This run uses the ASAP7 PDK with modified .lib files. The gates' delay, capacitance and power values were changed, so the results differ from those of the original ASAP7. The other PDK files (.lef, .gds, wire RC) are unchanged.

### src/rtl/encoder_pkg.sv
// Shared definitions for the encoder frame path.
// Holds the counter field widths, the fixed header channel numbers and the
// state type of the payload fetch FSM. Imported by the serializer top and its
// payload fetch sub-module.
package encoder_pkg;

    localparam int CH_W    = 7;
    localparam int BIT_W   = 3;
    localparam int FRAME_W = 16;
    localparam int BYTE_W  = 8;

    // Header channels carrying the sync word and the frame number
    localparam logic [CH_W-1:0] CH_SYNC_HI  = 7'd0;
    localparam logic [CH_W-1:0] CH_SYNC_LO  = 7'd1;
    localparam logic [CH_W-1:0] CH_FRAME_HI = 7'd2;
    localparam logic [CH_W-1:0] CH_FRAME_LO = 7'd3;

    // Last channel of a frame; its boundary is where the next frame begins
    localparam logic [CH_W-1:0] CH_LAST     = 7'd127;

    typedef enum logic [1:0] {
        FETCH_IDLE,
        FETCH_REQ,
        FETCH_HELD
    } fetch_state_e;

endpackage

### src/rtl/encoder_payload_fetch.sv
// Payload fetch engine for the frame serializer.
// Opens one request per payload channel at the channel-start cycle of the
// preceding channel and closes it by that channel's boundary cycle at the
// latest. A byte that arrives in time is held (or bypassed straight through on
// the boundary cycle); a missed deadline yields the fill byte and bumps a
// saturating underrun counter.
// Ports:
//   clk, rst        system clock, asynchronous active-high reset
//   chan_start      channel-start decode (first clock of bit 0)
//   chan_boundary   channel-boundary decode (last clock of bit 7)
//   next_ch         channel that will be loaded at the coming boundary
//   data_in         payload byte from the data source
//   data_valid      data_in valid, honoured only while a request is open
//   data_req        request open towards the data source
//   data_addr       channel being requested, stable while data_req is high
//   payload_byte    byte the serializer should load for a payload channel
//   underrun_count  saturating count of fill-byte substitutions
module encoder_payload_fetch
    import encoder_pkg::*;
#(
    parameter logic [BYTE_W-1:0] FILL_BYTE        = 8'h55,
    parameter logic [CH_W-1:0]   FIRST_PAYLOAD_CH = 7'd4
) (
    input  logic              clk,
    input  logic              rst,
    input  logic              chan_start,
    input  logic              chan_boundary,
    input  logic [CH_W-1:0]   next_ch,
    input  logic [BYTE_W-1:0] data_in,
    input  logic              data_valid,
    output logic              data_req,
    output logic [CH_W-1:0]   data_addr,
    output logic [BYTE_W-1:0] payload_byte,
    output logic [BYTE_W-1:0] underrun_count
);

    fetch_state_e      state_q, state_d;
    logic [BYTE_W-1:0] hold_q, hold_d;
    logic              filled_q, filled_d;
    logic [CH_W-1:0]   addr_q, addr_d;
    logic [BYTE_W-1:0] underrun_q, underrun_d;
    logic              accept;

    // State and datapath registers; reset leaves the engine idle with no
    // request open and an empty holding register.
    always_ff @(posedge clk or posedge rst) begin
        if (rst) begin
            state_q    <= FETCH_IDLE;
            hold_q     <= '0;
            filled_q   <= 1'b0;
            addr_q     <= '0;
            underrun_q <= '0;
        end else begin
            state_q    <= state_d;
            hold_q     <= hold_d;
            filled_q   <= filled_d;
            addr_q     <= addr_d;
            underrun_q <= underrun_d;
        end
    end

    // Next-state logic. Only the start/boundary decodes move the FSM, so a
    // jump in the upstream counters can at worst leave a request open until
    // the next boundary, which always closes it.
    always_comb begin
        state_d    = state_q;
        hold_d     = hold_q;
        filled_d   = filled_q;
        addr_d     = addr_q;
        underrun_d = underrun_q;
        accept     = (state_q == FETCH_REQ) && data_valid;

        case (state_q)
            FETCH_IDLE: begin
                if (chan_start && (next_ch >= FIRST_PAYLOAD_CH)) begin
                    state_d  = FETCH_REQ;
                    addr_d   = next_ch;
                    filled_d = 1'b0;
                end
            end
            FETCH_REQ: begin
                if (data_valid) begin
                    hold_d   = data_in;
                    filled_d = 1'b1;
                    // A byte landing on the boundary is consumed right away
                    state_d  = chan_boundary ? FETCH_IDLE : FETCH_HELD;
                end else if (chan_boundary) begin
                    state_d = FETCH_IDLE;
                    if (underrun_q != 8'hFF) begin
                        underrun_d = underrun_q + 8'd1;
                    end
                end
            end
            FETCH_HELD: begin
                if (chan_boundary) begin
                    state_d = FETCH_IDLE;
                end
            end
            default: begin
                state_d = FETCH_IDLE;
            end
        endcase
    end

    // The live data_in is forwarded when it is accepted on the boundary cycle
    // itself, otherwise the held byte or the fill byte.
    always_comb begin
        if (accept) begin
            payload_byte = data_in;
        end else if (filled_q) begin
            payload_byte = hold_q;
        end else begin
            payload_byte = FILL_BYTE;
        end
    end

    assign data_req       = (state_q == FETCH_REQ);
    assign data_addr      = addr_q;
    assign underrun_count = underrun_q;

endmodule

### src/rtl/encoder_frame_serializer.sv
// Frame serializer downstream of the encoder counter generator.
// Builds a 128-channel x 8-bit frame sent MSB first: sync word in ch0/ch1,
// frame number in ch2/ch3, payload in the remaining channels fetched through
// encoder_payload_fetch. Serial_Out trails the counters by one clock.
// Ports:
//   CLOCK_BMQ        system clock shared with the counter generator
//   RESET            asynchronous active-high reset
//   CLOCK_Bit        bit-phase flag, one bit lasts two clocks
//   Counter_Bits     bit index within the channel
//   Counter_Channel  channel index 0..127
//   Counter_Frame    frame number
//   Data_Req         payload request
//   Data_Addr        channel being requested
//   Data_In          payload byte
//   Data_Valid       Data_In valid while Data_Req is high
//   Serial_Out       serial bit stream
//   Frame_Sync       high while the first bit of ch0 is on Serial_Out
//   Underrun_Count   saturating count of fill-byte substitutions
module encoder_frame_serializer
    import encoder_pkg::*;
#(
    parameter logic [2*BYTE_W-1:0] SYNC_WORD        = 16'hEB90,
    parameter logic [BYTE_W-1:0]   FILL_BYTE        = 8'h55,
    parameter logic [CH_W-1:0]     FIRST_PAYLOAD_CH = 7'd4
) (
    input  logic               CLOCK_BMQ,
    input  logic               RESET,
    input  logic               CLOCK_Bit,
    input  logic [BIT_W-1:0]   Counter_Bits,
    input  logic [CH_W-1:0]    Counter_Channel,
    input  logic [FRAME_W-1:0] Counter_Frame,
    output logic               Data_Req,
    output logic [CH_W-1:0]    Data_Addr,
    input  logic [BYTE_W-1:0]  Data_In,
    input  logic               Data_Valid,
    output logic               Serial_Out,
    output logic               Frame_Sync,
    output logic [BYTE_W-1:0]  Underrun_Count
);

    logic               chan_start;
    logic               chan_boundary;
    logic [CH_W-1:0]    next_ch;
    logic [BYTE_W-1:0]  payload_byte;
    logic [BYTE_W-1:0]  next_byte;

    logic [BYTE_W-1:0]  shreg_q, shreg_d;
    logic               serial_q, serial_d;
    logic               frame_sync_q, frame_sync_d;
    logic [FRAME_W-1:0] frame_latch_q, frame_latch_d;

    // Counter decodes; next_ch wraps 127 -> 0 through the 7-bit add
    assign chan_start    = (Counter_Bits == 3'd0) && !CLOCK_Bit;
    assign chan_boundary = (Counter_Bits == 3'd7) && CLOCK_Bit;
    assign next_ch       = Counter_Channel + 7'd1;

    encoder_payload_fetch #(
        .FILL_BYTE        (FILL_BYTE),
        .FIRST_PAYLOAD_CH (FIRST_PAYLOAD_CH)
    ) u_fetch (
        .clk            (CLOCK_BMQ),
        .rst            (RESET),
        .chan_start     (chan_start),
        .chan_boundary  (chan_boundary),
        .next_ch        (next_ch),
        .data_in        (Data_In),
        .data_valid     (Data_Valid),
        .data_req       (Data_Req),
        .data_addr      (Data_Addr),
        .payload_byte   (payload_byte),
        .underrun_count (Underrun_Count)
    );

    // Byte for the channel about to start. Channels between the frame number
    // and the first fetched channel carry fill without counting an underrun.
    always_comb begin
        case (next_ch)
            CH_SYNC_HI:  next_byte = SYNC_WORD[15:8];
            CH_SYNC_LO:  next_byte = SYNC_WORD[7:0];
            CH_FRAME_HI: next_byte = frame_latch_q[15:8];
            CH_FRAME_LO: next_byte = frame_latch_q[7:0];
            default:     next_byte = (next_ch >= FIRST_PAYLOAD_CH) ? payload_byte : FILL_BYTE;
        endcase
    end

    // Serializer and header datapath. The frame latch is loaded at the last
    // boundary of a frame with the number of the frame about to begin, so
    // both frame-number bytes always describe the frame they are sent in.
    // Frame_Sync is decoded one clock early so that, once registered, it
    // lines up with the first sync bit on Serial_Out.
    always_comb begin
        shreg_d       = shreg_q;
        frame_latch_d = frame_latch_q;
        serial_d      = shreg_q[7];
        frame_sync_d  = (Counter_Channel == CH_SYNC_HI) && (Counter_Bits == 3'd0);

        if (chan_boundary) begin
            shreg_d = next_byte;
        end else if (CLOCK_Bit) begin
            shreg_d = {shreg_q[6:0], 1'b0};
        end

        if (chan_boundary && (Counter_Channel == CH_LAST)) begin
            frame_latch_d = Counter_Frame + 16'd1;
        end
    end

    // Output and datapath registers; reset forces all outputs low at once
    always_ff @(posedge CLOCK_BMQ or posedge RESET) begin
        if (RESET) begin
            shreg_q       <= '0;
            serial_q      <= 1'b0;
            frame_sync_q  <= 1'b0;
            frame_latch_q <= '0;
        end else begin
            shreg_q       <= shreg_d;
            serial_q      <= serial_d;
            frame_sync_q  <= frame_sync_d;
            frame_latch_q <= frame_latch_d;
        end
    end

    assign Serial_Out = serial_q;
    assign Frame_Sync = frame_sync_q;

endmodule

### config.mk
export PLATFORM = asap7
export DESIGN_NAME = encoder_frame_serializer
export DESIGN_NICKNAME = d
export VERILOG_FILES = /design/src/rtl/encoder_pkg.sv /design/src/rtl/encoder_payload_fetch.sv /design/src/rtl/encoder_frame_serializer.sv
export SDC_FILE = /design/constraint.sdc
export NUM_CORES = 1
export LEC_CHECK = 0
export BUFFER_PORTS_ARGS = -buffer_cell BUFx4_ASAP7_75t_R
export CAP_MARGIN = 20
export CORE_MARGIN = 0.75
export CORE_UTILIZATION = 62
export CORNER = WC
export CTS_CLUSTER_SIZE = 8
export DETAILED_ROUTE_END_ITERATION = 12
export PLACE_DENSITY = 0.95
export SKIP_CTS_REPAIR_TIMING = 1
export SLEW_MARGIN = 20
export SYNTH_ARGS = -nofsm -noshare
export SYNTH_HDL_FRONTEND = slang
export SYNTH_SLANG_ARGS = --single-unit
export WC_NLDM_LIB_FILES = /design/modified/asap7sc7p5t_AO_RVT_SS_nldm_211120.lib /design/modified/asap7sc7p5t_INVBUF_RVT_SS_nldm_220122.lib /design/modified/asap7sc7p5t_OA_RVT_SS_nldm_211120.lib /design/modified/asap7sc7p5t_SIMPLE_RVT_SS_nldm_211120.lib /design/modified/asap7sc7p5t_SEQ_RVT_SS_nldm_220123.lib
### constraint.sdc
# times in ps, capacitances in fF
create_clock -name CLOCK_BMQ -period 696 [get_ports CLOCK_BMQ]
set_input_delay 34.8 -clock CLOCK_BMQ [delete_from_list [all_inputs] [get_ports CLOCK_BMQ]]
set_output_delay 34.8 -clock CLOCK_BMQ [all_outputs]
set_load 2 [all_outputs]
### asap7_excerpts/config.mk
# Some lines of asap7/config.mk
# A value set with ?= is a default, which the design's own settings replace.
export DONT_USE_CELLS          = *x1p*_ASAP7* *xp*_ASAP7*
export DONT_USE_CELLS          += SDF* ICG*
export IO_PLACER_H             ?= M4
export IO_PLACER_V             ?= M5
export PLACE_DENSITY ?= 0.60
export MIN_ROUTING_LAYER       ?= M2
export MIN_CLK_ROUTING_LAYER   ?= M4
export MAX_ROUTING_LAYER       ?= M7
### asap7_excerpts/tech.lef
# Some lines of asap7/lef/asap7_tech_1x_201209.lef
LAYER M2
  TYPE ROUTING ;
  DIRECTION HORIZONTAL ;
  WIDTH 0.018 ;
  PITCH 0.045 0.036 ;
END M2
LAYER M3
  TYPE ROUTING ;
  DIRECTION VERTICAL ;
  PITCH 0.036 ;
  WIDTH 0.018 ;
END M3
LAYER M4
  TYPE ROUTING ;
  DIRECTION HORIZONTAL ;
  PITCH 0.048 ;
  WIDTH 0.024 ;
END M4
LAYER M5
  TYPE ROUTING ;
  DIRECTION VERTICAL ;
  PITCH 0.048 ;
  WIDTH 0.024 ;
END M5
LAYER M6
  TYPE ROUTING ;
  DIRECTION HORIZONTAL ;
  PITCH 0.064 ;
  WIDTH 0.032 ;
END M6
LAYER M7
  TYPE ROUTING ;
  DIRECTION VERTICAL ;
  PITCH 0.064 ;
  WIDTH 0.032 ;
  TYPE ROUTING ;
  DIRECTION VERTICAL ;
END M7
# Some lines of asap7/lef/asap7sc7p5t_28_R_1x_220121a.lef
SITE asap7sc7p5t
  CLASS CORE ;
  SIZE 0.054 BY 0.270 ;
END asap7sc7p5t
### asap7_excerpts/setRC.tcl
# Some lines of asap7/setRC.tcl
# Resistance in kohm and capacitance in fF, per um of wire. Final timing uses extracted values instead.
set_layer_rc -layer M2 -resistance 4.62311E-02 -capacitance 1.84542E-01
set_layer_rc -layer M3 -resistance 3.63251E-02 -capacitance 1.53955E-01
set_layer_rc -layer M4 -resistance 2.03083E-02 -capacitance 1.89434E-01
set_layer_rc -layer M5 -resistance 1.93005E-02 -capacitance 1.71593E-01
set_layer_rc -layer M6 -resistance 1.18619E-02 -capacitance 1.76146E-01
set_layer_rc -layer M7 -resistance 1.25311E-02 -capacitance 1.47030E-01
set_wire_rc -signal -resistance 3.23151E-02 -capacitance 1.73323E-01
set_wire_rc -clock -resistance 5.13971E-02 -capacitance 1.44549E-01
### asap7_excerpts/modified/cells.lib
/* modified .lib: these are not the original PDK's values */
/* Excerpt of the modified library that the flow read. It holds, for a selection of cell families,
   the type with the most total area after synthesis of run 1. It also covers part of the worst
   setup path after layout of run 1. Delay tables are given for some arcs of that path, cut to the
   rows and columns near its slews and loads. Further tables are examples, with their first few
   index points only. All files have the units and conditions of the first. Everything else is left
   out. */
/* /design/modified/asap7sc7p5t_AO_RVT_SS_nldm_211120.lib (modified) */
library (asap7sc7p5t_AO_RVT_SS_nldm_211120) {
  delay_model : table_lookup;
  capacitive_load_unit (1,ff);
  leakage_power_unit : "1pW";
  time_unit : "1ps";
  voltage_unit : "1V";
  nom_voltage : 0.63;
  lu_table_template (delay_template_7x7_x1) {
    variable_1 : input_net_transition;
    variable_2 : total_output_net_capacitance;
  }
  power_lut_template (power_template_7x7_x1) {
    variable_1 : input_transition_time;
    variable_2 : total_output_net_capacitance;
  }
  cell (AO21x2_ASAP7_75t_R) {
    area : 0.10206;
    pin (Y) {
      direction : output;
      function : "(A1 * A2) + (B)";
      timing () {
        related_pin : "A2";
        timing_sense : positive_unate;
        timing_type : combinational;
        cell_fall (delay_template_7x7_x1) {
          index_1 ("20, 40, 80");
          index_2 ("1.44, 2.88, 5.76");
          values ( \
            "40.6175, 46.0151, 54.8783", \
            "46.9471, 52.3188, 60.8963", \
            "57.4541, 63.0604, 72.1745" \
          );
        }
      }
    }
    pin (A1) {
      direction : input;
      capacitance : 0.448009;
    }
    pin (A2) {
      direction : input;
      capacitance : 0.460827;
    }
    pin (B) {
      direction : input;
      capacitance : 0.461351;
    }
  }
  cell (AOI21x1_ASAP7_75t_R) {
    area : 0.11664;
    leakage_power () {
      value : 1248.05;
    }
    pin (Y) {
      direction : output;
      function : "(!A1 * !B) + (!A2 * !B)";
      internal_power () {
        related_pin : "B";
        when : "(!A1 * !A2)";
        rise_power (power_template_7x7_x1) {
          index_1 ("5, 10, 20");
          index_2 ("0.36, 0.72");
          values ( \
            "0.180587, 0.182798", \
            "0.177475, 0.178647", \
            "0.173883, 0.175037" \
          );
        }
      }
    }
    pin (A1) {
      direction : input;
      capacitance : 0.895621;
    }
    pin (A2) {
      direction : input;
      capacitance : 0.770256;
    }
    pin (B) {
      direction : input;
      capacitance : 0.927724;
    }
  }
}
/* /design/modified/asap7sc7p5t_INVBUF_RVT_SS_nldm_220122.lib (modified) */
library (asap7sc7p5t_INVBUF_RVT_SS_nldm_211120) {
  lu_table_template (delay_template_7x7_x1) {
    variable_1 : input_net_transition;
    variable_2 : total_output_net_capacitance;
  }
  cell (BUFx6f_ASAP7_75t_R) {
    area : 0.1458;
    leakage_power () {
      value : 3111.74;
    }
    pin (Y) {
      direction : output;
      function : "A";
      timing () {
        related_pin : "A";
        timing_sense : positive_unate;
        timing_type : combinational;
        cell_rise (delay_template_7x7_x1) {
          index_1 ("5, 10, 20");
          index_2 ("2.88, 5.76");
          values ( \
            "16.6321, 19.7003", \
            "18.1727, 21.293", \
            "21.1331, 24.1757" \
          );
        }
      }
    }
    pin (A) {
      direction : input;
      capacitance : 0.828238;
    }
  }
  cell (INVx1_ASAP7_75t_R) {
    area : 0.04374;
    leakage_power () {
      value : 452.581;
    }
    pin (Y) {
      direction : output;
      function : "!A";
      timing () {
        related_pin : "A";
        timing_sense : negative_unate;
        timing_type : combinational;
        cell_fall (delay_template_7x7_x1) {
          index_1 ("80, 160");
          index_2 ("0.72, 1.44, 2.88");
          values ( \
            "19.1374, 25.4814, 34.782", \
            "25.8971, 34.6571, 47.473" \
          );
        }
      }
    }
    pin (A) {
      direction : input;
      capacitance : 0.520889;
    }
  }
}
/* /design/modified/asap7sc7p5t_OA_RVT_SS_nldm_211120.lib (modified) */
library (asap7sc7p5t_OA_RVT_SS_nldm_211120) {
  lu_table_template (delay_template_7x7_x1) {
    variable_1 : input_net_transition;
    variable_2 : total_output_net_capacitance;
  }
  power_lut_template (power_template_7x7_x1) {
    variable_1 : input_transition_time;
    variable_2 : total_output_net_capacitance;
  }
  cell (OA21x2_ASAP7_75t_R) {
    area : 0.10206;
    leakage_power () {
      value : 2520.64;
    }
    pin (Y) {
      direction : output;
      function : "(A1 * B) + (A2 * B)";
      timing () {
        related_pin : "A1";
        timing_sense : positive_unate;
        timing_type : combinational;
        cell_rise (delay_template_7x7_x1) {
          index_1 ("5, 10, 20");
          index_2 ("1.44, 2.88");
          values ( \
            "22.044, 26.2796", \
            "23.1617, 27.4032", \
            "25.6819, 29.9031" \
          );
        }
      }
      internal_power () {
        related_pin : "B";
        when : "(!A1 * A2)";
        rise_power (power_template_7x7_x1) {
          index_1 ("5, 10, 20");
          index_2 ("1.44, 2.88, 5.76");
          values ( \
            "0.167938, 0.175315, 0.182189", \
            "0.165588, 0.172706, 0.179697", \
            "0.161619, 0.168065, 0.175047" \
          );
        }
      }
    }
    pin (A1) {
      direction : input;
      capacitance : 0.502745;
    }
    pin (A2) {
      direction : input;
      capacitance : 0.532066;
    }
    pin (B) {
      direction : input;
      capacitance : 0.520976;
    }
  }
}
/* /design/modified/asap7sc7p5t_SIMPLE_RVT_SS_nldm_211120.lib (modified) */
library (asap7sc7p5t_SIMPLE_RVT_SS_nldm_211120) {
  lu_table_template (delay_template_7x7_x1) {
    variable_1 : input_net_transition;
    variable_2 : total_output_net_capacitance;
  }
  cell (AND3x1_ASAP7_75t_R) {
    area : 0.08748;
    leakage_power () {
      value : 799.134;
    }
    pin (Y) {
      direction : output;
      function : "(A * B * C)";
      timing () {
        related_pin : "A";
        timing_sense : positive_unate;
        timing_type : combinational;
        cell_rise (delay_template_7x7_x1) {
          index_1 ("5, 10");
          index_2 ("0.72, 1.44");
          values ( \
            "21.6832, 25.6277", \
            "22.5017, 26.4229" \
          );
        }
      }
    }
    pin (A) {
      direction : input;
      capacitance : 0.614508;
    }
    pin (B) {
      direction : input;
      capacitance : 0.572469;
    }
    pin (C) {
      direction : input;
      capacitance : 0.571584;
    }
  }
  cell (NAND2x1_ASAP7_75t_R) {
    area : 0.08748;
    leakage_power () {
      value : 1019.9;
    }
    pin (Y) {
      direction : output;
      function : "(!A) + (!B)";
      timing () {
        related_pin : "A";
        timing_sense : negative_unate;
        timing_type : combinational;
        cell_rise (delay_template_7x7_x1) {
          index_1 ("5, 10, 20");
          index_2 ("0.72, 1.44");
          values ( \
            "10.8693, 14.3158", \
            "12.0632, 15.5393", \
            "14.632, 18.087" \
          );
        }
      }
    }
    pin (A) {
      direction : input;
      capacitance : 0.971144;
    }
    pin (B) {
      direction : input;
      capacitance : 0.970666;
    }
  }
  cell (NOR2x1_ASAP7_75t_R) {
    area : 0.08748;
    leakage_power () {
      value : 892.67;
    }
    pin (Y) {
      direction : output;
      function : "(!A * !B)";
      timing () {
        related_pin : "A";
        timing_sense : negative_unate;
        timing_type : combinational;
        cell_rise (delay_template_7x7_x1) {
          index_1 ("5, 10, 20");
          index_2 ("0.72, 1.44, 2.88");
          values ( \
            "12.5502, 16.7353, 25.0142", \
            "14.0191, 18.2353, 26.5481", \
            "16.562, 20.8096, 29.173" \
          );
        }
      }
    }
    pin (A) {
      direction : input;
      capacitance : 1.03423;
    }
    pin (B) {
      direction : input;
      capacitance : 1.05122;
    }
  }
  cell (OR3x1_ASAP7_75t_R) {
    area : 0.08748;
    leakage_power () {
      value : 853.235;
    }
    pin (Y) {
      direction : output;
      function : "(A) + (B) + (C)";
      timing () {
        related_pin : "B";
        timing_sense : positive_unate;
        timing_type : combinational;
        cell_fall (delay_template_7x7_x1) {
          index_1 ("20, 40, 80");
          index_2 ("5.76, 11.52, 23.04");
          values ( \
            "50.7029, 69.8743, 107.343", \
            "53.614, 72.7754, 110.249", \
            "59.0886, 78.3103, 115.76" \
          );
        }
      }
    }
    pin (A) {
      direction : input;
      capacitance : 0.576638;
    }
    pin (B) {
      direction : input;
      capacitance : 0.536448;
    }
    pin (C) {
      direction : input;
      capacitance : 0.536995;
    }
  }
  cell (TIEHIx1_ASAP7_75t_R) {
    area : 0.04374;
    leakage_power () {
      value : 1.07209;
    }
    pin (H) {
      direction : output;
      function : "1";
    }
  }
  cell (XNOR2x2_ASAP7_75t_R) {
    area : 0.16038;
    leakage_power () {
      value : 3542.36;
    }
    pin (Y) {
      direction : output;
      function : "(A * B) + (!A * !B)";
      timing () {
        related_pin : "A";
        timing_sense : positive_unate;
        timing_type : combinational;
        when : "B";
        cell_rise (delay_template_7x7_x1) {
          index_1 ("5, 10");
          index_2 ("1.44, 2.88, 5.76");
          values ( \
            "38.0266, 45.0444, 57.1699", \
            "39.6047, 46.625, 58.7517" \
          );
        }
      }
    }
    pin (A) {
      direction : input;
      capacitance : 0.99241;
    }
    pin (B) {
      direction : input;
      capacitance : 0.94467;
    }
  }
}
/* /design/modified/asap7sc7p5t_SEQ_RVT_SS_nldm_220123.lib (modified) */
library (asap7sc7p5t_SEQ_RVT_SS_nldm_220123) {
  lu_table_template (delay_template_7x7) {
    variable_1 : input_net_transition;
    variable_2 : total_output_net_capacitance;
  }
  power_lut_template (passive_power_template_7x1) {
    variable_1 : input_transition_time;
  }
  cell (DFFASRHQNx1_ASAP7_75t_R) {
    area : 0.37908;
    leakage_power () {
      value : 2843.12;
    }
    pin (QN) {
      direction : output;
      function : "IQN";
      timing () {
        related_pin : "CLK";
        timing_sense : non_unate;
        timing_type : rising_edge;
        cell_rise (delay_template_7x7) {
          index_1 ("20, 40, 80");
          index_2 ("2.88, 5.76, 11.52, 23.04");
          values ( \
            "83.1101, 101.184, 132.606, 192.748", \
            "88.7144, 106.795, 138.267, 198.479", \
            "97.5451, 115.626, 147.09, 207.29" \
          );
        }
      }
    }
    pin (CLK) {
      direction : input;
      capacitance : 0.433982;
      internal_power () {
        when : "(!D * !RESETN * !SETN * !QN)";
        rise_power (passive_power_template_7x1) {
          index_1 ("5, 10, 20");
          values ( \
            "0.275948, 0.273905, 0.270668" \
          );
        }
      }
    }
    pin (D) {
      direction : input;
      capacitance : 0.527811;
    }
    pin (RESETN) {
      direction : input;
      capacitance : 0.704025;
    }
    pin (SETN) {
      direction : input;
      capacitance : 1.02641;
    }
    ff (IQN,IQNN) {
      clear : "!SETN";
      clocked_on : "CLK";
      next_state : "!D";
      preset : "!RESETN";
    }
  }
}
The following results are with the modified .lib, not the original.
# The excerpt's cells in the synthesized netlist of run 1
# cell n total_area_um2
set synth_cells_by_type {}
lappend synth_cells_by_type {DFFASRHQNx1 52 19.712}
lappend synth_cells_by_type {OA21x2 25 2.552}
lappend synth_cells_by_type {AOI21x1 20 2.333}
lappend synth_cells_by_type {INVx1 49 2.143}
lappend synth_cells_by_type {NAND2x1 18 1.575}
lappend synth_cells_by_type {OR3x1 18 1.575}
lappend synth_cells_by_type {XNOR2x2 9 1.443}
lappend synth_cells_by_type {AND3x1 14 1.225}
lappend synth_cells_by_type {BUFx6f 7 1.021}
lappend synth_cells_by_type {NOR2x1 6 0.525}
lappend synth_cells_by_type {AO21x2 2 0.204}
lappend synth_cells_by_type {TIEHIx1 1 0.044}
lappend synth_cells_by_type {{other types (27)} 113 13.312}
lappend synth_cells_by_type {{all cells} 334 47.662}

# Cell delays on the worst setup path of the routed design of run 1
# With extracted wires. A load is pins plus wire; the timer also models wire resistance, so a delay can differ from the table's value at that load.
dict set report layout_path_start {
  path_kind {reg2reg}
  launch_clk_at_ps 67.1
}
# cell arc edges wire_delay_in_ps in_slew_ps fanout load_cap_fF cell_delay_ps t_out_ps
set layout_arcs {}
lappend layout_arcs {DFFASRHQNx1 {CLK to QN} {rise to rise} 0.0 59.3 9 6.31 113.9 181.0}
lappend layout_arcs {INVx1 {A to Y} {rise to fall} 0.1 89.8 2 1.13 23.7 204.9}
lappend layout_arcs {OR3x1 {B to Y} {fall to fall} 0.1 25.4 12 9.95 64.4 269.3}
lappend layout_arcs {AO22x1 {A2 to Y} {fall to fall} 1.8 78.4 1 0.64 53.8 324.9}
lappend layout_arcs {AO222x2 {B1 to Y} {fall to fall} 0.1 18.1 1 0.66 63.6 388.6}
lappend layout_arcs {AO21x2 {A2 to Y} {fall to fall} 0.1 21.4 1 0.57 37.8 426.4}
dict set report layout_capture {
  arrival_time_ps 426.5
  t_required_ps 763.4
  path_slack_ps 336.9
}

The following results are with the modified .lib, not the original.
==> flow_metrics.py, run 1 <==
metrics = {
    "final_layout": {
        "fin_area_um2": 55.9,
        "drive_gt1_share_pct": 33.4,
        "syn_to_final_growth_pct": 17.2,
        "ff_latch_area_um2": 19.7,
        "fillers": 367,
        "fin_nets": 465,
        "multiInputGateArea_um2": 22.9,
        "instances_no_fill": 492,
        "antenna_cells": 0,
    },
    "detailed_routing": {
        "drtPass1Iterations": 4,
        "wire_per_inst_um": 1.70,
        "vias_per_cell": 6.82,
        "first_iter_violations": 75,
        "ant_nets": 0,
        "drc": 0,
        "drt-total-wl_um": 835,
        "dr_total_vias": 3355,
    },
    "run": {
        "max-cap-violations": 0,
    },
    "synth": {
        "synth_compound_area_share_pct": 22.7,
        "synthTopCellsByCount": "DFFASRHQNx1, INVx1, OA21x2",
        "netlist_top_cells_area": "DFFASRHQNx1, OA21x2, AOI21x1",
        "ys_seq_area_share_pct": 41.4,
        "async_flop_share_pct": 100,
        "synth_fa_ha_area_share_pct": 0,
        "synth_xor_area_share_pct": 6.06,
        "yosysTopAreaCellShare_pct": 41.4,
        "synth_top_area_cell": "DFFASRHQNx1",
        "syn_area_per_cell_um2": 0.143,
        "netlist_instances": 334,
        "synth_comb_area_leader": "compound AO/OA/AOI/OAI gates",
        "synth_flop_cell": "DFFASRHQNx1",
        "netlist_area_um2": 47.7,
        "ys_warn_count": 1,
        "ys_ff_latch": 52,
        "yosys.area_share.simple_pct": 19.2,
        "synth.distinct_cells": 39,
        "yosys.cell_count.top_type": "DFFASRHQNx1",
    },
    "min_path": {
        "holdPathEnd": "Frame_Sync",
        "worstHoldStart": "Counter_Bits[0]",
        "holdPathStages": 4,
        "hp-class": "input pin to flop",
    },
    "pwr": {
        "power_density_nw_per_um2": 3990,
        "p_total_mw": 0.223,
        "peakVddDrop_mv": 1.47,
        "leakage_nw": 416,
    },
    "timing": {
        "hold_ws_ps": 2.66,
        "setup_viol": 0,
        "finalSetupTns_ps": 0,
        "slew_violations": 0,
        "fin_crit_ps": 359,
        "relSlewSlack_pct": 51.2,
        "hold_viol": 0,
        "rsz0062_at_grt": "false",
        "fmax_mhz": 2790,
        "worstMarginPinSlew_ps": 156,
        "skew_ps": 9.02,
        "fin_crit_sh_pct": 51.6,
    },
    "setup_path": {
        "cp.arrival_ps": 426,
        "r2r_start": "u_fetch.state_q[1]",
        "critPathMaxFanout": 12,
        "startpoint_type": "flop",
        "crit_type": "flop to flop",
        "end_kind": "flop",
        "r2r_slack_ps": 337,
        "worstRegToRegCells": 5,
        "crit_required_ps": 763,
        "r2r_end": "shreg_q[2]",
    },
    "placed_design": {
        "place_congestion": 0.620,
        "dp_hpwl_um": 666,
        "dp.cells": 481,
        "io_buffers": 55,
        "postPlaceCellArea_um2": 54.7,
    },
    "clock_network": {
        "clockRootBuffer": "BUFx2",
        "cts.sinks": 52,
        "clk_pin_slew_ps": 59,
        "numCtsBuffers": 5,
        "clk_latency_ps": 69,
        "cts_tree": "done",
        "clk_path_buf_depth": 2,
        "cts_htree_levels": 2,
    },
    "die": {
        "chipHeight_um": 10.3,
        "initial_core_util_pct": 63.1,
        "die-area_um2": 105,
        "io_pins": 56,
        "core_area_um2": 75.6,
        "die_x_um": 10.3,
        "row_count": 32,
    },
    "global_routing": {
        "grt_pass1_vias": 3098,
        "track_usage_pct": 9.86,
        "grt_overflow_total": 0,
        "grt_max_degree": 53,
        "grt_pass1_wl_um": 1390,
    },
    "outcome": {
        "status": "finished, final reports clean",
    },
}
## power breakdown
group | internal, mW | total (mW) | switching (mW) | leakage, nW
clock network | 0.0230 | 0.0446 | 0.0216 | 9.62
logic | 0.0401 | 0.0682 | 0.0278 | 317
registers | 0.101 | 0.110 | 0.00968 | 89.4
total | 0.164 | 0.223 | 0.0591 | 416
## flip-flops by register name (all words and copies together), names as in the netlist
signal	cells
u_fetch.filled_q	1
shreg_q	8
Serial_Out	1
u_fetch.underrun_count	8
u_fetch.data_addr	7
frame_latch_q	16
u_fetch.hold_q	8
u_fetch.state_q	2
Frame_Sync	1
## critical path: stages, from the launching register on
cell and delay (ps):
DFFASRHQNx1 114, INVx1 24, OR3x1 64, AO22x1 54, AO222x2 64, AO21x2 38
## metrics by stage
stage / utilization [%] / worst slack [ps]
after global placement: 72.4 / 339
after CTS: 73.6 / 339
after floorplan: - / 387
after global routing: 73.9 / 328
after detailed placement: 72.4 / 334
final: 73.9 / 337
## kinds of logic after synthesis
logic type                Yosys count
other                               1
xor gates and xnor gates           18
and+or+nand+nor                    95
DFF                                52
AOI/OAI and AO/OA                  94
buffers and inverters              74
## area by class of cell
cell class / instances / area share (%)
tap: 64 / 3.34
inverter: 50 / 3.97
clock buffer: 6 / 1.44
clock inverter: 2 / 0.287
multi-input combinational: 207 / 40.9
timing repair buffer: 59 / 10.7
tie: 52 / 4.07
sequential: 52 / 35.3
## worst max-delay path by stage
stage | from | end | slack, ps | depth (start not counted)
2_1_floorplan | u_fetch.state_q[1] | shreg_q[2] | 387 | 7
3_3_place_gp | CLOCK_Bit | u_fetch.underrun_count[7] | 339 | 6
3_5_place_dp | CLOCK_Bit | u_fetch.underrun_count[7] | 334 | 6
4_1_cts | u_fetch.state_q[1] | shreg_q[2] | 339 | 5
5_1_grt | u_fetch.state_q[1] | shreg_q[6] | 328 | 5
6_report | u_fetch.state_q[1] | shreg_q[2] | 337 | 5
## metal layers
layer | vias up | wire, um | share of wire, % | global-route usage, %
M2 | 1784 | 278 | 33 | 21.6
M7 | - | 0 | 0 | 0
M4 | 40 | 103 | 12 | 2.96
M1 | 1272 | - | - | -
M3 | 259 | 424 | 51 | 20.5
M5 | 0 | 28 | 3.4 | 3.13
M6 | 0 | 0 | 0 | 0
## cells in the final DEF (no fill, tap or decap), drive strengths merged, types with 14 or more instances in the layout
cell,instances
OAI21,14
INV,52
NAND2,18
TIEHI,52
BUF,65
AOI21,20
DFFASRHQN,52
OA21,25
OR3,18
AND3,15
Power figures use the tool's default switching activity.
==> run 2: changes to the inputs <==
Settings changed: CORE_UTILIZATION 62 to 52, PLACE_DENSITY 0.95 to 0.9.
Clock period 696 ps to 300 ps, I/O delays scaled along.
The following results are with the modified .lib, not the original.
==> run 2 against run 1 <==
  * The flow now finishes with violations (hold timing, setup timing)
  * First-iteration DRC count down 40%
  * Die area is 16% higher
  * Non-clock buffer count rose by 38
  * Count of clock-buffer cells in the layout up 1
  * Highest routed layer unchanged
==> flow_metrics.py, run 2 (synthesized netlist as in run 1, its figures left out) <==
metrics = {
    "placed_design": {
        "place_congestion": 0.587,
        "io_buffers": 55,
        "postPlaceCellArea_um2": 57.6,
        "dp.cells": 506,
        "dp_hpwl_um": 716,
    },
    "die": {
        "io_pins": 56,
        "initial_core_util_pct": 52.8,
        "row_count": 35,
        "core_area_um2": 90.3,
        "die_x_um": 11.1,
        "chipHeight_um": 11.1,
        "die-area_um2": 123,
    },
    "final_layout": {
        "fillers": 432,
        "drive_gt1_share_pct": 39.1,
        "mostFrequentLayoutCell": "BUFx4",
        "multiInputGateArea_um2": 22.9,
        "antenna_cells": 0,
        "mostFrequentLayoutCells": "BUFx4, DFFASRHQNx1, TIEHIx1",
        "largest_register": "frame_latch_q",
        "ff_latch_area_um2": 19.7,
        "fin_area_um2": 60.2,
        "final_util_pct": 66.6,
        "instances_no_fill": 536,
        "fin_nets": 503,
        "largest_register_ffs": 16,
        "syn_to_final_growth_pct": 26.2,
    },
    "timing": {
        "hold_ws_ps": -1.68,
        "fmax_mhz": 3290,
        "fin_crit_ps": 304,
        "worstMarginPinSlew_ps": 124,
        "setup_viol": 2,
        "skew_ps": 8.43,
        "slew_violations": 0,
        "hold_viol": 9,
        "relSlewSlack_pct": 61.1,
        "final.setup.worst_slack_ps": -3.80,
        "rsz0062_at_grt": "true",
        "fin_crit_sh_pct": 101,
    },
    "run": {
        "max-cap-violations": 0,
    },
    "clock_network": {
        "numCtsBuffers": 5,
        "cts.sinks": 52,
        "clk_latency_ps": 66,
        "clockRootBuffer": "BUFx2",
        "cts_tree": "done",
        "cts_htree_levels": 2,
        "clk_pin_slew_ps": 59,
        "clk_path_buf_depth": 2,
    },
    "global_routing": {
        "track_usage_pct": 8.86,
        "grt_max_degree": 30,
        "grt_pass1_wl_um": 1450,
        "grt_pass1_vias": 3202,
        "grt_overflow_total": 0,
    },
    "min_path": {
        "hp-class": "input pin to asynchronous set/reset pin",
    },
    "detailed_routing": {
        "drc": 0,
        "wl_m2_um": 295,
        "wl_m4_um": 94,
        "drt-total-wl_um": 881,
        "dr_total_vias": 3489,
        "ant_nets": 0,
        "first_iter_violations": 45,
        "vias_per_cell": 6.51,
        "drtPass1Iterations": 4,
        "wire_per_inst_um": 1.64,
        "dr_wl_m3_um": 474,
    },
    "outcome": {
        "status": "complete, but fails checks",
        "violations": "hold timing, setup timing",
    },
    "setup_path": {
        "critPathMaxFanout": 8,
        "crit_required_ps": 342,
        "cp.arrival_ps": 346,
        "end_kind": "flop",
        "crit_type": "flop to flop",
        "r2r_slack_ps": -4,
        "startpoint_type": "flop",
    },
    "pwr": {
        "power_density_nw_per_um2": 8580,
        "peakVddDrop_mv": 2.90,
        "leakage_nw": 475,
    },
}
==> run 2: cell types whose count changed in the layout (fill, tap and decap cells not counted), sizes merged <==
cell / delta
INV: -1
BUF: +39
==> run 2: final cells by class <==
cell class | instances | area share, %
tie cells | 52 | 3.78
clock inverters | 1 | 0.145
well taps | 70 | 3.39
inverters | 50 | 3.71
clock buffers | 7 | 1.14
flip-flops and latches | 52 | 32.8
repair buffers | 97 | 17.1
multi-input cells | 207 | 38.0
==> run 2: per-stage QoR <==
stage | worst slack (ps) | hold slack [ps] | power [mW] | setup TNS (ps)
2_1_floorplan | -7.14 | 24.0 | 0.387 | -7.14
3_3_place_gp | 1.21 | 52.9 | 0.426 | 0
3_5_place_dp | 0.176 | 53.5 | 0.428 | 0
4_1_cts | -1.67 | -24.6 | 0.511 | -1.80
5_1_grt | -9.16 | 0.303 | 0.529 | -24.1
6_report | -3.80 | -1.68 | 0.516 | -5.47
==> run 2: worst paths after layout <==
check / from / cells after the start / end
worst max-delay path: u_fetch.state_q[1] / 6 / shreg_q[5]
worst min-delay path: RESET / 3 / u_fetch.data_addr[1]
worst max register to register: u_fetch.state_q[1] / 6 / shreg_q[5]
worst min register to register: shreg_q[7] / 1 / Serial_Out
max in group asynchronous: RESET / 4 / frame_latch_q[10]
min in group CLOCK_BMQ: Counter_Frame[9] / 4 / frame_latch_q[10]
==> run 2: metal layers <==
layer | vias up | GRT usage, % | part of all wire (%)
M1 | 1348 | - | -
M2 | 1882 | 19.6 | 33
M3 | 233 | 19.5 | 54
M4 | 26 | 1.71 | 11
M5 | 0 | 2.02 | 1.9
M6 | 0 | 0 | 0
M7 | - | 0 | 0
==> run 2: report_power, final <==
group	internal (mW)	leakage, nW	switching [mW]	total (mW)
clock	0.0400	7.00	0.0478	0.0877
sequential	0.233	89.4	0.0198	0.253
combinational	0.106	378	0.0683	0.175
==> run 2: critical path, stage by stage, from the launching register on <==
cell and delay [ps]:
DFFASRHQNx1 93, INVx2 15, OR3x1 40, BUFx6f 30, AOI21x1 23, AO32x1 41
AO221x1 38
==> run 3: changes to the inputs <==
Settings changed: SYNTH_HIERARCHICAL from default to 1, SYNTH_MINIMUM_KEEP_SIZE from default to 0.
The following results are with the modified .lib, not the original.
==> run 3 against run 2 <==
  * The run now ends clean
  * Final cell count is 1.9% higher
  * Die area is 0.13% lower
  * Clock power grew 5.2%
  * Synthesized cell count increased by 3.9%
  * Fmax grew 2.8%
  * Highest routed layer unchanged
  * Global-route usage barely moved
  * Critical path type unchanged
==> flow_metrics.py, run 3 <==
metrics = {
    "synth": {
        "synth_flop_cell": "DFFASRHQNx1",
        "synthTopCellsByCount": "INVx1, DFFASRHQNx1, OA21x2",
        "yosysTopAreaCellShare_pct": 41.4,
        "netlist_area_um2": 47.6,
        "yosys.cell_count.top_type": "INVx1",
        "syn_area_per_cell_um2": 0.137,
        "ys_seq_area_share_pct": 41.4,
        "ys_warn_count": 33,
        "async_flop_share_pct": 100,
        "synth.distinct_cells": 34,
        "netlist_top_cells_area": "DFFASRHQNx1, OA21x2, INVx1",
        "netlist_instances": 347,
        "synth_top_area_cell": "DFFASRHQNx1",
        "ys_ff_latch": 52,
    },
    "timing": {
        "setup_viol": 0,
        "worstMarginPinSlew_ps": 94.7,
        "skew_ps": 9.39,
        "hold_viol": 0,
        "slew_violations": 0,
        "fin_crit_ps": 296,
        "final.setup.worst_slack_ps": 4.35,
        "fin_crit_sh_pct": 98.6,
        "hold_ws_ps": 6.30,
        "fmax_mhz": 3380,
        "relSlewSlack_pct": 70.4,
    },
    "die": {
        "core_area_um2": 90.3,
        "chipHeight_um": 11.1,
        "row_count": 35,
        "die_x_um": 11.1,
        "io_pins": 56,
        "die-area_um2": 122,
        "initial_core_util_pct": 52.7,
    },
    "setup_path": {
        "critPathMaxStageDelay_ps": 87,
        "crit_type": "flop to flop",
        "startpoint_type": "flop",
        "crit_family": "flip-flops",
        "r2r_start": "u_fetch/state_q[1]",
        "path_cells": "INVx2, OR3x1, BUFx12f, OAI21x1, OA21x2, AND4x2, AO221x1",
        "end_kind": "flop",
        "r2r_slack_ps": 4,
        "crit_required_ps": 341,
        "cpMaxStageDelayCell": "DFFASRHQNx1",
        "crit_buf_inv": 2,
        "worstRegToRegCells": 7,
        "r2r_end": "shreg_q[3]",
        "cp.arrival_ps": 337,
        "critPathMaxFanout": 24,
    },
    "placed_design": {
        "pre_cts_slack_ps": -18.9,
        "dp_hpwl_um": 720,
        "io_buffers": 55,
        "place_congestion": 0.583,
    },
    "min_path": {
        "worstHoldStart": "Counter_Frame[4]",
        "hp-class": "input pin to flop",
        "holdPathStages": 4,
        "holdPathEnd": "frame_latch_q[5]",
    },
    "pwr": {
        "peakVddDrop_mv": 4.03,
        "power_density_nw_per_um2": 9790,
        "leakage_nw": 481,
    },
    "clock_network": {
        "clk_latency_ps": 66,
        "cts_htree_levels": 2,
        "numCtsBuffers": 5,
        "clk_path_buf_depth": 2,
        "cts.sinks": 52,
        "clk_pin_slew_ps": 56,
        "cts_tree": "done",
        "clockRootBuffer": "BUFx2",
    },
    "final_layout": {
        "mostFrequentLayoutCell": "BUFx4",
        "largest_register": "frame_latch_q",
        "antenna_cells": 0,
        "mostFrequentLayoutCells": "BUFx4, INVx1, DFFASRHQNx1, TIEHIx1, OA21x2",
        "largest_register_ffs": 16,
        "fillers": 427,
        "fin_nets": 513,
        "drive_gt1_share_pct": 40.3,
        "syn_to_final_growth_pct": 27.8,
    },
    "global_routing": {
        "track_usage_pct": 8.84,
        "grt_max_degree": 27,
        "grt_pass1_wl_um": 1430,
        "grt_overflow_total": 0,
        "grt_pass1_vias": 3200,
    },
    "detailed_routing": {
        "ant_nets": 0,
        "drtPass1Iterations": 4,
        "dr_total_vias": 3557,
        "vias_per_cell": 6.51,
        "drt-total-wl_um": 912,
        "first_iter_violations": 54,
        "wire_per_inst_um": 1.67,
        "drc": 0,
    },
    "run": {
        "max-cap-violations": 0,
    },
    "outcome": {
        "status": "finished, final reports clean",
    },
}
## run 3: power by group
| part | switching [mW] | internal (mW) |
|---|---|---|
| sequential | 0.0172 | 0.254 |
| combinational | 0.0833 | 0.148 |
| clock | 0.0467 | 0.0456 |
## run 3: how the worst max path moves through the flow
stage / endpoint / slack (ps) / depth (start not counted) / startpoint
2_1_floorplan: u_fetch/filled_q / -14 / 9 / Counter_Channel[2]
3_3_place_gp: u_fetch/data_addr[0] / -14 / 8 / Counter_Channel[0]
3_5_place_dp: u_fetch/data_addr[5] / -19 / 8 / Counter_Channel[3]
4_1_cts: u_fetch/underrun_count[4] / 2 / 4 / u_fetch/underrun_count[3]
5_1_grt: shreg_q[3] / -0.06 / 7 / u_fetch/state_q[1]
6_report: shreg_q[3] / 4 / 7 / u_fetch/state_q[1]
## run 3: metrics by stage
stage	util (%)	area (um^2)	setup TNS [ps]	instances	power (mW)
final	67.3	60.8	0	546	0.595
after global routing	67.3	60.8	-0.0557	546	0.611
after CTS	65.1	58.8	0	522	0.582
after detailed placement	64.2	58.0	-148	514	0.496
after global placement	64.2	58.0	-107	514	0.490
after floorplan	-	50.4	-109	397	0.441
## run 3: final cells by class
class | instances | area [um^2] | area share (%)
Tap cell | 70 | 2.04 | 3.36
Inverter | 55 | 2.42 | 3.98
Tie cell | 52 | 2.27 | 3.74
Clock buffer | 8 | 0.802 | 1.32
Sequential cell | 52 | 19.7 | 32.4
Multi-Input combinational cell | 210 | 23.0 | 37.9
Timing Repair Buffer | 99 | 10.5 | 17.3
## run 3: worst reg2reg max path: stages, from the launching register on
cell	delay, ps
DFFASRHQNx1	87
INVx2	15
OR3x1	39
BUFx12f	29
OAI21x1	15
OA21x2	25
AND4x2	30
AO221x1	30
## run 3: cell families after synthesis
| group | Yosys count | share of synthesized area, % |
|---|---|---|
| AOI/OAI and AO/OA | 91 | 21.3 |
| xor gates and xnor gates | 21 | 7.14 |
| buffers and inverters | 83 | 10.1 |
| DFF | 52 | 41.4 |
| other | 2 | 0.184 |
| and+or+nand+nor | 98 | 19.9 |
## run 3: layer usage
layer  routed length (um)  up-vias  track usage (%)
M2                    308     1920             18.5
M6                      0        0                0
M5                     24        0             2.32
M1                      -     1372                -
M3                    497      228             20.0
M4                     82       37             2.07
M7                      0        -                0
